[config.mk]
export PLATFORM = ihp-sg13g2
export DESIGN_NAME = brnch_resolve_update_ctrl
export DESIGN_NICKNAME = d
export VERILOG_FILES = /design/src/rtl/brnch_pred_pkg.sv /design/src/rtl/brnch_resolve_update_ctrl_sat_counter.sv /design/src/rtl/brnch_resolve_update_ctrl.sv
export SDC_FILE = /design/constraint.sdc
export NUM_CORES = 1
export LEC_CHECK = 0
export BUFFER_PORTS_ARGS = -buffer_cell sg13g2_buf_2
export CAP_MARGIN = 10
export CORE_ASPECT_RATIO = 2
export CORE_MARGIN = 35
export CORE_UTILIZATION = 53
export DETAILED_ROUTE_END_ITERATION = 6
export PLACE_DENSITY = 0.8
export SYNTH_ARGS = -nofsm -noshare
export SYNTH_HDL_FRONTEND = slang
export SYNTH_HIERARCHICAL = 1
export SYNTH_SLANG_ARGS = --single-unit
export TNS_END_PERCENT = 1
[constraint.sdc]
create_clock -name clk -period 2.25 [get_ports clk]
set_clock_uncertainty 0.15 [all_clocks]
set_input_delay 0.45 -clock clk [delete_from_list [all_inputs] [get_ports clk]]
set_output_delay 0.45 -clock clk [all_outputs]
set_load 0.1 [all_outputs]
[src/rtl/brnch_pred_pkg.sv]
// Types and helpers shared by the branch predictor and the ID-stage resolve/update logic.
package brnch_pred_pkg;

  typedef enum logic {
    EMPTY = 1'b0,
    HELD  = 1'b1
  } state_e;

  localparam logic [31:0] PC_INCR = 32'd4;

  // Predictor index: word-aligned PC bits [idx_w+1:2], returned zero-extended.
  function automatic logic [31:0] pc_to_idx(input logic [31:0] pc, input int idx_w);
    logic [31:0] mask;
    mask = (32'd1 << idx_w) - 32'd1;
    return (pc >> 2) & mask;
  endfunction

endpackage

[src/rtl/brnch_resolve_update_ctrl_sat_counter.sv]
// Saturating up-counter with synchronous clear; holds at all-ones.
module sat_counter #(
  parameter int W = 16
) (
  input  logic         clk,
  input  logic         clr,
  input  logic         inc,
  output logic [W-1:0] cnt
);

  logic [W-1:0] cnt_q;

  always_ff @(posedge clk) begin
    if (clr) begin
      cnt_q <= '0;
    end else if (inc && (cnt_q != '1)) begin
      cnt_q <= cnt_q + {{(W-1){1'b0}}, 1'b1};
    end
  end

  assign cnt = cnt_q;

endmodule

[src/rtl/brnch_resolve_update_ctrl.sv]
// ID-stage branch resolution: compares the carried IF prediction with the resolved outcome,
// emits the predictor update, mispredict flush/redirect, and performance counters.
module brnch_resolve_update_ctrl
  import brnch_pred_pkg::*;
#(
  parameter int IDX_W = 5,
  parameter int CNT_W = 16
) (
  input  logic             clk,
  input  logic             rst,
  input  logic             if_brch_detectd,
  input  logic             if_pred_taken,
  input  logic [31:0]      if_pc,
  input  logic             id_hazard_stall,
  input  logic             id_brch_cond_met,
  input  logic [31:0]      id_brch_target,
  output logic             upd_valid,
  output logic [IDX_W-1:0] upd_idx,
  output logic             upd_result,
  output logic             mispredict_flush,
  output logic             redirect_valid,
  output logic [31:0]      redirect_pc,
  output logic [CNT_W-1:0] br_count,
  output logic [CNT_W-1:0] mispred_count
);

  state_e      state_q, state_d;
  logic [31:0] id_pc_q, id_pc_d;
  logic        id_pred_q, id_pred_d;
  logic        resolve;
  logic        mispredict;
  logic        capture;

  always_comb begin
    resolve    = (state_q == HELD) && !id_hazard_stall;
    mispredict = resolve && (id_brch_cond_met != id_pred_q);
    // An unstalled ID slot is free (EMPTY or resolving now); the IF branch behind a
    // mispredict is wrong-path and must be dropped.
    capture    = if_brch_detectd && !id_hazard_stall && !mispredict;

    state_d   = state_q;
    id_pc_d   = id_pc_q;
    id_pred_d = id_pred_q;
    if (capture) begin
      state_d   = HELD;
      id_pc_d   = if_pc;
      id_pred_d = if_pred_taken;
    end else if (resolve) begin
      state_d = EMPTY;
    end
  end

  always_ff @(posedge clk) begin
    if (rst) begin
      state_q   <= EMPTY;
      id_pc_q   <= '0;
      id_pred_q <= 1'b0;
    end else begin
      state_q   <= state_d;
      id_pc_q   <= id_pc_d;
      id_pred_q <= id_pred_d;
    end
  end

  assign upd_valid        = resolve;
  assign upd_idx          = resolve ? IDX_W'(pc_to_idx(id_pc_q, IDX_W)) : '0;
  assign upd_result       = resolve & id_brch_cond_met;
  assign mispredict_flush = mispredict;
  assign redirect_valid   = mispredict;
  assign redirect_pc      = !mispredict      ? 32'd0 :
                            id_brch_cond_met ? id_brch_target : (id_pc_q + PC_INCR);

  sat_counter #(.W(CNT_W)) u_br_cnt (
    .clk (clk),
    .clr (rst),
    .inc (resolve),
    .cnt (br_count)
  );

  sat_counter #(.W(CNT_W)) u_mp_cnt (
    .clk (clk),
    .clr (rst),
    .inc (mispredict),
    .cnt (mispred_count)
  );

endmodule

[ihp-sg13g2_excerpts/config.mk]
# Excerpt of ihp-sg13g2/config.mk
# A value set with ?= is a default, which the design's own settings replace.
export DONT_USE_CELLS += \
sg13g2_lgcp_1 \
sg13g2_sighold \
sg13g2_slgcp_1 \
sg13g2_dfrbp_2
export IO_PLACER_V ?= Metal2
export IO_PLACER_H ?= Metal3
export CORE_MARGIN ?= 17.5
export PLACE_DENSITY ?= 0.65
export MIN_ROUTING_LAYER    ?= Metal2
export MAX_ROUTING_LAYER    ?= Metal5
[ihp-sg13g2_excerpts/tech.lef]
# Excerpt of ihp-sg13g2/lef/sg13g2_tech.lef
LAYER Metal1
  TYPE ROUTING ;
  DIRECTION HORIZONTAL ;
  PITCH 0.42 ;
  WIDTH 0.16 ;
END Metal1
LAYER Metal2
  TYPE ROUTING ;
  DIRECTION VERTICAL ;
  PITCH 0.48 ;
  WIDTH 0.20 ;
END Metal2
LAYER Metal3
  TYPE ROUTING ;
  DIRECTION HORIZONTAL ;
  PITCH 0.42 ;
  WIDTH 0.20 ;
END Metal3
LAYER Metal4
  TYPE ROUTING ;
  DIRECTION VERTICAL ;
  PITCH 0.48 ;
  WIDTH 0.20 ;
END Metal4
LAYER Metal5
  TYPE ROUTING ;
  DIRECTION HORIZONTAL ;
  PITCH 0.42 ;
  WIDTH 0.20 ;
END Metal5
# Excerpt of ihp-sg13g2/lef/sg13g2_stdcell.lef
SITE CoreSite
  CLASS CORE ;
  SIZE 0.48 BY 3.78 ;
END CoreSite
[ihp-sg13g2_excerpts/setRC.tcl]
# Excerpt of ihp-sg13g2/setRC.tcl
# Resistance in kohm and capacitance in pF, per um of wire. Final timing uses extracted values instead.
set_layer_rc -layer Metal2 -resistance 2.53519E-03 -capacitance 1.69121E-04
set_layer_rc -layer Metal3 -resistance 1.54329E-03 -capacitance 1.82832E-04
set_layer_rc -layer Metal4 -resistance 6.31424E-04 -capacitance 1.66454E-04
set_layer_rc -layer Metal5 -resistance 6.84051E-04 -capacitance 8.57431E-05
set_wire_rc -signal -resistance 2.07259E-03 -capacitance 1.73072E-04
set_wire_rc -clock -resistance 2.48603E-03 -capacitance 1.44812E-04
[ihp-sg13g2_excerpts/cells.lib]
/* Parts of the Liberty data used for synthesis and timing (excerpt, values as in the source). It
   holds, for a selection of cell families, the type with the most total area after synthesis of the
   first run. It also covers part of the worst setup path after synthesis of the first run. Some of
   that path's arcs have their delay table, in full. Of an arc's conditions, only those that set its
   delay on the path are kept. The other tables are samples, cut to their first index points.
   Everything else is left out. */
/* ihp-sg13g2/lib/sg13g2_stdcell_typ_1p20V_25C.lib */
library (sg13g2_stdcell_typ_1p20V_25C) {
  delay_model : table_lookup;
  capacitive_load_unit (1,pf);
  leakage_power_unit : "1pW";
  time_unit : "1ns";
  voltage_unit : "1V";
  nom_temperature : 25;
  nom_voltage : 1.2;
  operating_conditions (sg13g2_stdcell_typ_1p20V_25C) {
    process : 1;
    temperature : 25;
    voltage : 1.2;
  }
  lu_table_template (TIMING_DELAY_7x7ds1) {
    variable_1 : input_net_transition;
    variable_2 : total_output_net_capacitance;
  }
  power_lut_template (passive_POWER_7x1ds1) {
    variable_1 : input_transition_time;
  }
  cell (sg13g2_a21oi_1) {
    area : 9.072;
    cell_leakage_power : 114.477;
    pin (Y) {
      direction : "output";
      function : "!((A1*A2)+B1)";
      max_capacitance : 0.3;
    }
    pin (A1) {
      direction : "input";
      capacitance : 0.00301392;
      rise_capacitance : 0.00298592;
      fall_capacitance : 0.00304192;
    }
    pin (A2) {
      direction : "input";
      capacitance : 0.00304949;
      rise_capacitance : 0.00309582;
      fall_capacitance : 0.00300316;
    }
    pin (B1) {
      direction : "input";
      capacitance : 0.00287829;
      rise_capacitance : 0.0029488;
      fall_capacitance : 0.00280779;
    }
  }
  cell (sg13g2_dfrbpq_1) {
    area : 48.9888;
    cell_leakage_power : 510.516;
    pin (Q) {
      direction : "output";
      function : "IQ";
      max_capacitance : 0.3;
    }
    pin (CLK) {
      direction : "input";
      capacitance : 0.00276968;
      rise_capacitance : 0.00296935;
      fall_capacitance : 0.00253673;
      internal_power () {
        rise_power (passive_POWER_7x1ds1) {
          index_1 ("0.0186, 0.0966, 0.174");
          values ( \
            "0.0110468, 0.0106605, 0.0106869" \
          );
        }
      }
    }
    pin (D) {
      direction : "input";
      capacitance : 0.00141962;
      rise_capacitance : 0.00140953;
      fall_capacitance : 0.00142972;
    }
    pin (RESET_B) {
      direction : "input";
      capacitance : 0.00508666;
      rise_capacitance : 0.00509659;
      fall_capacitance : 0.00507838;
    }
    ff (IQ,IQN) {
      clear : "RESET_B'";
      clocked_on : "CLK";
      next_state : "D";
    }
  }
  cell (sg13g2_inv_1) {
    area : 5.4432;
    pin (Y) {
      direction : "output";
      function : "!(A)";
      max_capacitance : 0.3;
      timing () {
        related_pin : "A";
        timing_sense : negative_unate;
        timing_type : combinational;
        cell_rise (TIMING_DELAY_7x7ds1) {
          index_1 ("0.0186, 0.0966, 0.174, 0.3294, 0.6408, 1.263, 2.5074");
          index_2 ("0.001, 0.0234, 0.039, 0.0648, 0.108, 0.18, 0.3");
          values ( \
            "0.0205647, 0.0848969, 0.128137, 0.199515, 0.318905, 0.518173, 0.849492", \
            "0.0398334, 0.127379, 0.172342, 0.243951, 0.363448, 0.563548, 0.894211", \
            "0.0494593, 0.16103, 0.211237, 0.285953, 0.405855, 0.604919, 0.93662", \
            "0.06145, 0.213087, 0.276414, 0.363301, 0.491278, 0.693125, 1.02497", \
            "0.0755205, 0.288689, 0.374069, 0.487653, 0.64212, 0.86334, 1.20383", \
            "0.0904964, 0.386189, 0.508826, 0.663145, 0.869187, 1.1435, 1.52963", \
            "0.103076, 0.507299, 0.680755, 0.904929, 1.19043, 1.56201, 2.05537" \
          );
        }
      }
    }
    pin (A) {
      direction : "input";
      capacitance : 0.00286745;
      rise_capacitance : 0.0029192;
      fall_capacitance : 0.00281571;
    }
  }
  cell (sg13g2_nand2_1) {
    area : 7.2576;
    cell_leakage_power : 81.2456;
    pin (Y) {
      direction : "output";
      function : "!(A*B)";
      max_capacitance : 0.3;
    }
    pin (A) {
      direction : "input";
      capacitance : 0.00288593;
      rise_capacitance : 0.00292764;
      fall_capacitance : 0.00284422;
    }
    pin (B) {
      direction : "input";
      capacitance : 0.00297812;
      rise_capacitance : 0.00309603;
      fall_capacitance : 0.0028602;
    }
  }
  cell (sg13g2_nor2b_1) {
    area : 9.072;
    pin (Y) {
      direction : "output";
      function : "!(A+!B_N)";
      max_capacitance : 0.3;
      timing () {
        related_pin : "A";
        timing_sense : negative_unate;
        timing_type : combinational;
        cell_rise (TIMING_DELAY_7x7ds1) {
          index_1 ("0.0186, 0.0966, 0.174, 0.3294, 0.6408, 1.263, 2.5074");
          index_2 ("0.001, 0.0234, 0.039, 0.0648, 0.108, 0.18, 0.3");
          values ( \
            "0.035322, 0.168088, 0.258256, 0.406608, 0.655046, 1.06863, 1.75833", \
            "0.0582541, 0.20336, 0.293643, 0.442558, 0.691437, 1.1055, 1.79641", \
            "0.0706163, 0.236802, 0.328509, 0.477004, 0.725775, 1.13966, 1.83025", \
            "0.0874777, 0.29499, 0.396034, 0.549591, 0.798989, 1.21307, 1.90281", \
            "0.110197, 0.382883, 0.507566, 0.682776, 0.945476, 1.363, 2.05223", \
            "0.139934, 0.503086, 0.664438, 0.88547, 1.19399, 1.64713, 2.34657", \
            "0.178388, 0.659803, 0.878622, 1.17002, 1.56731, 2.11396, 2.89765" \
          );
        }
      }
    }
    pin (A) {
      direction : "input";
      capacitance : 0.00292348;
      rise_capacitance : 0.00299738;
      fall_capacitance : 0.00284958;
    }
    pin (B_N) {
      direction : "input";
      capacitance : 0.00226593;
      rise_capacitance : 0.00229613;
      fall_capacitance : 0.00223574;
    }
  }
  cell (sg13g2_o21ai_1) {
    area : 9.072;
    pin (Y) {
      direction : "output";
      function : "!((A1+A2)*B1)";
      max_capacitance : 0.3;
      timing () {
        related_pin : "B1";
        timing_sense : negative_unate;
        timing_type : combinational;
        when : "(!A1 * A2)";
        cell_fall (TIMING_DELAY_7x7ds1) {
          index_1 ("0.0186, 0.0966, 0.174, 0.3294, 0.6408, 1.263, 2.5074");
          index_2 ("0.001, 0.0234, 0.039, 0.0648, 0.108, 0.18, 0.3");
          values ( \
            "0.0305325, 0.125421, 0.189685, 0.295857, 0.473533, 0.769475, 1.2627", \
            "0.0513187, 0.164905, 0.230136, 0.336448, 0.514298, 0.81075, 1.30396", \
            "0.0623565, 0.198658, 0.268314, 0.376429, 0.554242, 0.850408, 1.34397", \
            "0.0764785, 0.250706, 0.332275, 0.450627, 0.633447, 0.929889, 1.42266", \
            "0.0946925, 0.325776, 0.429484, 0.57201, 0.778373, 1.08925, 1.58432", \
            "0.116567, 0.429012, 0.565673, 0.750947, 1.00547, 1.36629, 1.89842", \
            "0.139551, 0.558188, 0.747135, 0.995308, 1.33004, 1.78661, 2.42144" \
          );
        }
      }
    }
    pin (A1) {
      direction : "input";
      capacitance : 0.00337155;
      rise_capacitance : 0.00346418;
      fall_capacitance : 0.00327892;
    }
    pin (A2) {
      direction : "input";
      capacitance : 0.0033406;
      rise_capacitance : 0.00352754;
      fall_capacitance : 0.00315366;
    }
    pin (B1) {
      direction : "input";
      capacitance : 0.00320963;
      rise_capacitance : 0.00329962;
      fall_capacitance : 0.00311964;
    }
  }
}
### The excerpt's cells in the synthesized netlist of the first run

Cells by type:

| cell type | number | total area (um2) |
|---|---|---|
| dfrbpq_1 | 66 | 3233.3 |
| a21oi_1 | 88 | 798.3 |
| nand2_1 | 93 | 675.0 |
| o21ai_1 | 42 | 381.0 |
| inv_1 | 16 | 87.1 |
| nor2b_1 | 9 | 81.6 |
| other types (21) | 205 | 2200.9 |
| total | 519 | 7457.2 |

### Worst setup path after synthesis of the first run, arc by arc

Ideal clock, no wire load.

| launch | value |
|---|---|
| kind | input to output |
| input arrival | 0.4500 ns |

Arc by arc:

| cell type | pins | edges | slew at the input (ns) | load (pF) | arc delay (ns) | output arrival (ns) |
|---|---|---|---|---|---|---|
| nor2b_1 | A -> Y | fall -> rise | 0.0000 | 0.1334 | 0.7920 | 1.2420 |
| nand2_1 | A -> Y | rise -> fall | 1.0912 | 0.0079 | 0.2236 | 1.4655 |
| inv_1 | A -> Y | fall -> rise | 0.1969 | 0.0231 | 0.1672 | 1.6328 |
| buf_1 | A -> X | rise -> rise | 0.1332 | 0.1461 | 0.5012 | 2.1340 |
| o21ai_1 | B1 -> Y | rise -> fall | 0.5992 | 0.0028 | 0.1103 | 2.2443 |
| a21oi_1 | B1 -> Y | fall -> rise | 0.1044 | 0.1000 | 0.6610 | 2.9053 |

| at the end point | value |
|---|---|
| arrival time | 2.9053 ns |
| data required time | 1.6500 ns |
| slack | -1.2553 ns |

==> flow_summary.toml, run 1 <==
[outcome]
status = "complete, but fails checks"
violations = "fanout limit, setup timing"

[detailed_routing]
wl_metal4_microns = 1897
route.detailed.drc = 0
drt-total-wl_microns = 24820
route.metal3.wl_microns = 10210
vias = 4939
wl_per_cell_microns = 30.98
firstDrtPassIters = 5
ant_nets = 0
initialDrtViolationCount = 385
drt-metal2-wl_microns = 12670
vias_per_cell = 6.166

[floorplan]
die_h_microns = 237.8
core_area_sq_um = 13580
die-area_sq_um = 36580
start_util_pct = 54.93
row_count = 43
num_tap_cells = 0
io_pins = 143
die_x_microns = 153.9

[cts]
cts-root-buf = "buf_8"
cts_buffers = 17
clock_latency_ns = 0.29
cts_tree = "done"
clockBufferDepth = 2
htree_num_levels = 4
path_clk_slew_ns = 0.03
cts.sinks = 66

[sta]
tightest_slew_ns = 0.4021
fin_ws_ns = -0.1090
post-route-period-util_pct = 104.8
drv_fanout = 1
fin_crit_ns = 2.359
setup_viol = 4
rsz0062_at_grt = "yes"
max_freq_mhz = 423.9
finalHoldViolCount = 0
fin_hold_ws_ns = 0.1599
relSlewSlack_pct = 83.96
final_max_slew_viol_count = 0

[power]
switching_share_pct = 17.89
intPower_mw = 2.804
powerDensity_nw_per_um2 = 291.6
pwr-share-seq_pct = 48.3
pwr-share-comb_pct = 7.1
leakage_nw = 240.2
p_clk_share_pct = 44.5
ir_drop_uv = 7542
p_switching_uw = 610.8
finalPower_mw = 3.415

[placement]
gp_congestion = 0.5999
portBuffers = 142
dp_hpwl_microns = 19000
dpl_cell_area_sq_um = 10550
post-place-ws_ns = 0.1198

[global_routing]
grt_pass1_vias = 4470
grt_overflow = 0
grt_pass1_wl_microns = 34570
track_usage_pct = 8.535
grt_max_degree = 17
grt_antenna_before_repair = 0

[synthesis]
synth_top_area_cell = "dfrbpq_1"
synth_top_flop_cell = "dfrbpq_1"
ys_ff_latch = 66
syn_area_per_cell_sq_um = 14.37
yosysTopAreaCellShare_pct = 43.36
synthTopCellsByArea = "dfrbpq_1, a21oi_1, nand2_1"
synth_cells = 519
ys_seq_area_share_pct = 43.36
synth_warnings = 5
ys_types = 27
synth_area_sq_um = 7457

[finish]
nNetsFinal = 859
fin_util_pct = 86.27
drive_gt1_share_pct = 28.34
stdcell_area_sq_um = 11710
diodes = 0
areaGrowthSynthToFinish_pct = 57.06

[min_path]
hp-class = "register to register"

[setup_path]
crit_fanout = 5
r2r_setup_slack_ns = 0.44
end_kind = "primary output"
start_kind = "register"
critPathKind = "register to primary output"
required_ns = 1.65
arrival_ns = 1.76

[run]
cap_violations = 0
area by class of cell:
cell class | instances | area (sq um)
clock buffers | 17 | 749.3
clock inverters | 14 | 76.20
fillers | 459 | 1863
inverters | 16 | 92.53
multi-input cells | 409 | 4115
flip-flops and latches | 66 | 3257
tie cells | 66 | 479.0
repair buffers | 213 | 2943
layout by cell type (no fill, tap or decap), types with 6 or more instances in the layout:
cell type / synthesis / routed
nor3_2: 5 / 6
dfrbpq_1: 66 / 53
a21oi_1: 88 / 70
dfrbpq_2: 0 / 13
buf_1: 25 / 60
tiehi: 3 / 66
xor2_1: 16 / 16
nor4_2: 3 / 8
and2_1: 23 / 23
nor2_1: 25 / 22
nor2b_1: 9 / 8
nand4_1: 19 / 19
inv_1: 16 / 29
a21oi_2: 0 / 18
buf_16: 0 / 46
buf_2: 0 / 119
nand2_1: 93 / 91
o21ai_1: 42 / 42
nand3_1: 26 / 26
xnor2_1: 13 / 13
and4_1: 7 / 7
mux2_1: 6 / 6
routing by layer:
layer | vias to the layer above | part of all wire, % | GRT usage [%]
Metal5 | - | 0.14 | 0
Metal4 | 6 | 7.6 | 0.2726
Metal3 | 282 | 41 | 12.22
Metal2 | 2302 | 51 | 22.70
Metal1 | 2349 | - | -
timing repair:
action | 4_1_cts | 5_1_grt
setup buffers | 8 | 20
gates resized for setup | 17 | 9
setup endpoints to repair | 15 | 16
hold buffers | 0 | 0
pin swaps | 9 | 26
path summary, 6_finish.rpt:
check,from,depth (start not counted),to
worst max-delay path,id_pc_q[2]$_SDFFE_PP0P_,7,redirect_pc[30]
worst min-delay path,id_pc_q[31]$_SDFFE_PP0P_,2,id_pc_q[31]$_SDFFE_PP0P_
worst max register to register,state_q$_SDFFE_PP0P_,8,u_mp_cnt/cnt[6]$_SDFFE_PP0P_
worst min register to register,id_pc_q[31]$_SDFFE_PP0P_,2,id_pc_q[31]$_SDFFE_PP0P_
power groups by stage:
stage	Sequential, mW	Clock [mW]	Combinational, mW
6_report	1.65	1.52	0.244
3_3_place_gp	1.66	0	0.225
4_1_cts	1.65	1.53	0.233
2_1_floorplan	1.66	0	0.119
3_5_place_dp	1.66	0	0.231
5_1_grt	1.65	1.58	0.261
sequential cells by signal, summed over array words and instances, names as in the netlist:
register      flops
u_mp_cnt/cnt     16
u_br_cnt/cnt     16
id_pc_q          32
state_q           1
id_pred_q         1
per-stage QoR:
step / cells / setup TNS (ns)
floorplan: 582 / -5.089
global placement: 742 / 0
detailed placement: 742 / 0
CTS: 781 / -0.06170
global route: 801 / -1.325
finish: 801 / -0.1817
cells by family after synthesis:
family,share of synthesized area (%)
muxes,1.460
other,0.2920
and+or+nand+nor,29.32
xor gates and xnor gates,5.645
AOI/OAI and AO/OA,16.33
buffers and inverters,3.601
DFF,43.36
Yosys cell counts (all sizes together) (3+ instances only):
library cell,count
xor2,16
inv,16
mux2,6
nand4,19
and4,7
tiehi,3
nor2,25
nand3,26
o21ai,42
buf,25
dfrbpq,66
nor2b,9
nand3b,3
nor4,13
a21o,3
nand2,95
a21oi,88
xnor2,13
nor3,11
and3,5
and2,23
worst max-delay path, stage by stage (launching register included):
cell and delay, ns:
dfrbpq_2 0.20, nand4_1 0.12, buf_2 0.12, or4_1 0.30
nor4_2 0.20, xnor2_1 0.15, o21ai_1 0.23, buf_16 0.15
(Power assumes the default switching activity.)
==> run 2, diff against run 1 <==
- ABC_AREA: not set -> 1
==> run 2 against run 1 <==
Effect of this change:
- the flow still finishes with violations (fanout limit, setup timing)
- register-to-register slack worse by 0.28 ns
- highest routed layer unchanged
- largest cell class unchanged
- largest power group unchanged
- clock power hardly changed
- synthesized cell count is 8.5% higher
==> flow_summary.toml, run 2 <==
[setup_path]
end_kind = "primary output"
cpPeakStageDelay_ns = 0.19
arrival_ns = 2.51
cp_slowest_cell = "dfrbpq_1"
critPathBufInv = 3
critPathKind = "register to primary output"
critPathTopFamily = "simple AND/OR/NAND/NOR gates"
worstPathCellList = "nand2_2 -> nor3_2 -> nand4_1 -> buf_2 -> nor3_2 -> nand4_1 -> nor3_2 -> nand4_1 -> nor3_2 -> nand4_1 -> buf_4 -> nor2_2 -> nand2_2 -> nor2_2 -> nand2_2 -> xnor2_1 -> a21oi_2 -> buf_16"
crit_fanout = 4
start_kind = "register"
required_ns = 1.65

[cts]
cts_tree = "done"
path_clk_slew_ns = 0.03
clock_latency_ns = 0.30
htree_num_levels = 4
cts_buffers = 17
cts-root-buf = "buf_8"
cts.sinks = 66
clockBufferDepth = 2

[placement]
gp_congestion = 0.5900
dp_hpwl_microns = 19040
post-place-ws_ns = -0.5056
dpl_cell_area_sq_um = 10860
portBuffers = 142

[finish]
diodes = 0
areaGrowthSynthToFinish_pct = 57.93
seq_area_sq_um = 3235
stdcell_area_sq_um = 11780
drive_gt1_share_pct = 26.68
mostFrequentLayoutCells = "buf_2, inv_1, a21oi_1, nand2_1, buf_1"
layout_commonest_cell = "buf_2"
fill_cells = 451
largest_reg_flops = 32
largest_register = "id_pc_q"
multiInputGateArea_sq_um = 3643
nNetsFinal = 905

[global_routing]
grt_pass1_wl_microns = 34260
grt_overflow = 0
grt_antenna_before_repair = 0
grt_pass1_vias = 4473
grt_max_degree = 17
track_usage_pct = 8.525

[sta]
fin_crit_ns = 3.110
finalHoldViolCount = 0
post-route-period-util_pct = 138.2
max_freq_mhz = 321.5
drv_fanout = 1
relSlewSlack_pct = 86.82
fin_ws_ns = -0.8600
rsz0062_at_grt = "yes"
tightest_slew_ns = 0.3304
setup_viol = 18
fin_hold_ws_ns = 0.1423
final_max_slew_viol_count = 0

[min_path]
hp-class = "register to register"

[synthesis]
yosysTopAreaCellShare_pct = 43.34
synth_top_area_cell = "dfrbpq_1"
synth_area_sq_um = 7461
syn_area_per_cell_sq_um = 13.25
synth_most_common_cell = "a21oi_1"
ys_seq_area_share_pct = 43.34
ys_ff_latch = 66
synth_warnings = 5
synth_common_cells = "a21oi_1, nand2_1, inv_1"
synthTopCellsByArea = "dfrbpq_1, a21oi_1, nand2_1"
synth_top_flop_cell = "dfrbpq_1"
synth_cells = 563
ys_types = 25

[power]
leakage_nw = 243.4
finalPower_mw = 3.504
powerDensity_nw_per_um2 = 297.4
ir_drop_uv = 5870

[detailed_routing]
route.detailed.drc = 0
initialDrtViolationCount = 302
wl_metal4_microns = 1116
firstDrtPassIters = 5
ant_nets = 0
route.metal3.wl_microns = 9716
drt-metal2-wl_microns = 12540
wl_per_cell_microns = 27.61
drt-total-wl_microns = 23380
vias = 4716
vias_per_cell = 5.568

[floorplan]
num_tap_cells = 0
row_count = 43
core_area_sq_um = 13580
die_h_microns = 237.8
io_pins = 143
start_util_pct = 54.96
die-area_sq_um = 36590
die_x_microns = 153.9

[outcome]
status = "complete, but fails checks"
violations = "fanout limit, setup timing"

[run]
cap_violations = 0
-- run 2: changes by cell type in the layout (fill, tap and decap cells not counted), sizes merged, moves of 8 or more --
cell   before  now
and2       23    0
nor4       13    2
nor3       11   30
nand4      19    8
xor2       16    0
nor2       25   53
inv        30   95
a21oi      88   96
-- run 2: routing by layer --
| layer | global-route usage (%) | part of all wire, % | vias up |
|---|---|---|---|
| Metal1 | - | - | 2373 |
| Metal2 | 22.48 | 54 | 2137 |
| Metal3 | 12.50 | 42 | 204 |
| Metal4 | 0.1067 | 4.8 | 2 |
| Metal5 | 0 | 0.021 | - |
-- run 2: repair_timing --
| item | 4_1_cts | 5_1_grt |
|---|---|---|
| cloned | 0 | 0 |
| hold buffers | 0 | 0 |
| resized for setup | 11 | 8 |
| setup buffers | 1 | 0 |
| endpoints found under the setup margin | 21 | 23 |
| pin swaps | 1 | 0 |
-- run 2: worst paths after layout --
path                                              startpoint                      endpoint  slack [ns]  depth (start not counted)
worst max register to register  u_br_cnt/cnt[0]$_SDFFE_PP0P_  u_br_cnt/cnt[8]$_SDFFE_PP0P_        0.16                         12
worst min-delay path                 id_pc_q[0]$_SDFFE_PP0P_       id_pc_q[0]$_SDFFE_PP0P_        0.14                          2
worst max-delay path                 id_pc_q[2]$_SDFFE_PP0P_               redirect_pc[28]       -0.86                         18
worst min register to register       id_pc_q[0]$_SDFFE_PP0P_       id_pc_q[0]$_SDFFE_PP0P_        0.14                          2
-- run 2: worst min-delay path, stage by stage, from the launching register on --
cell and delay [ns]:
dfrbpq_1 0.18, inv_1 0.03, a21oi_1 0.05
-- run 2: where the power goes --
group | switching, mW | internal [mW]
Clock | 0.443 | 1.08
Combinational | 0.201 | 0.119
Sequential | 0.0178 | 1.64
-- run 2: kinds of logic (layout without fill, tap and decap cells) --
| family | Yosys count | count (layout) | synth area share (%) |
|---|---|---|---|
| other | 3 | 66 | 0.2918 |
| and+or+nand+nor | 222 | 222 | 25.39 |
| DFF | 66 | 66 | 43.34 |
| AOI/OAI and AO/OA | 146 | 146 | 17.87 |
| buffers and inverters | 109 | 330 | 9.801 |
| xor gates and xnor gates | 17 | 17 | 3.307 |
-- run 2: area by class of cell --
type | count | share of cell area [%]
clock inverters | 14 | 0.6468
clock buffers | 17 | 6.360
inverters | 81 | 3.834
tie cells | 66 | 4.065
flip-flops and latches | 66 | 27.46
repair buffers | 218 | 26.72
multi-input cells | 385 | 30.92
-- run 2: through the flow --
step	std cells	setup TNS [ns]	utilization, %
4_1_cts	847	-9.463	86.55
3_5_place_dp	815	-3.879	80.03
2_1_floorplan	626	-22.41	-
6_report	847	-9.174	86.80
3_3_place_gp	815	-2.564	80.03
5_1_grt	847	-12.98	86.80
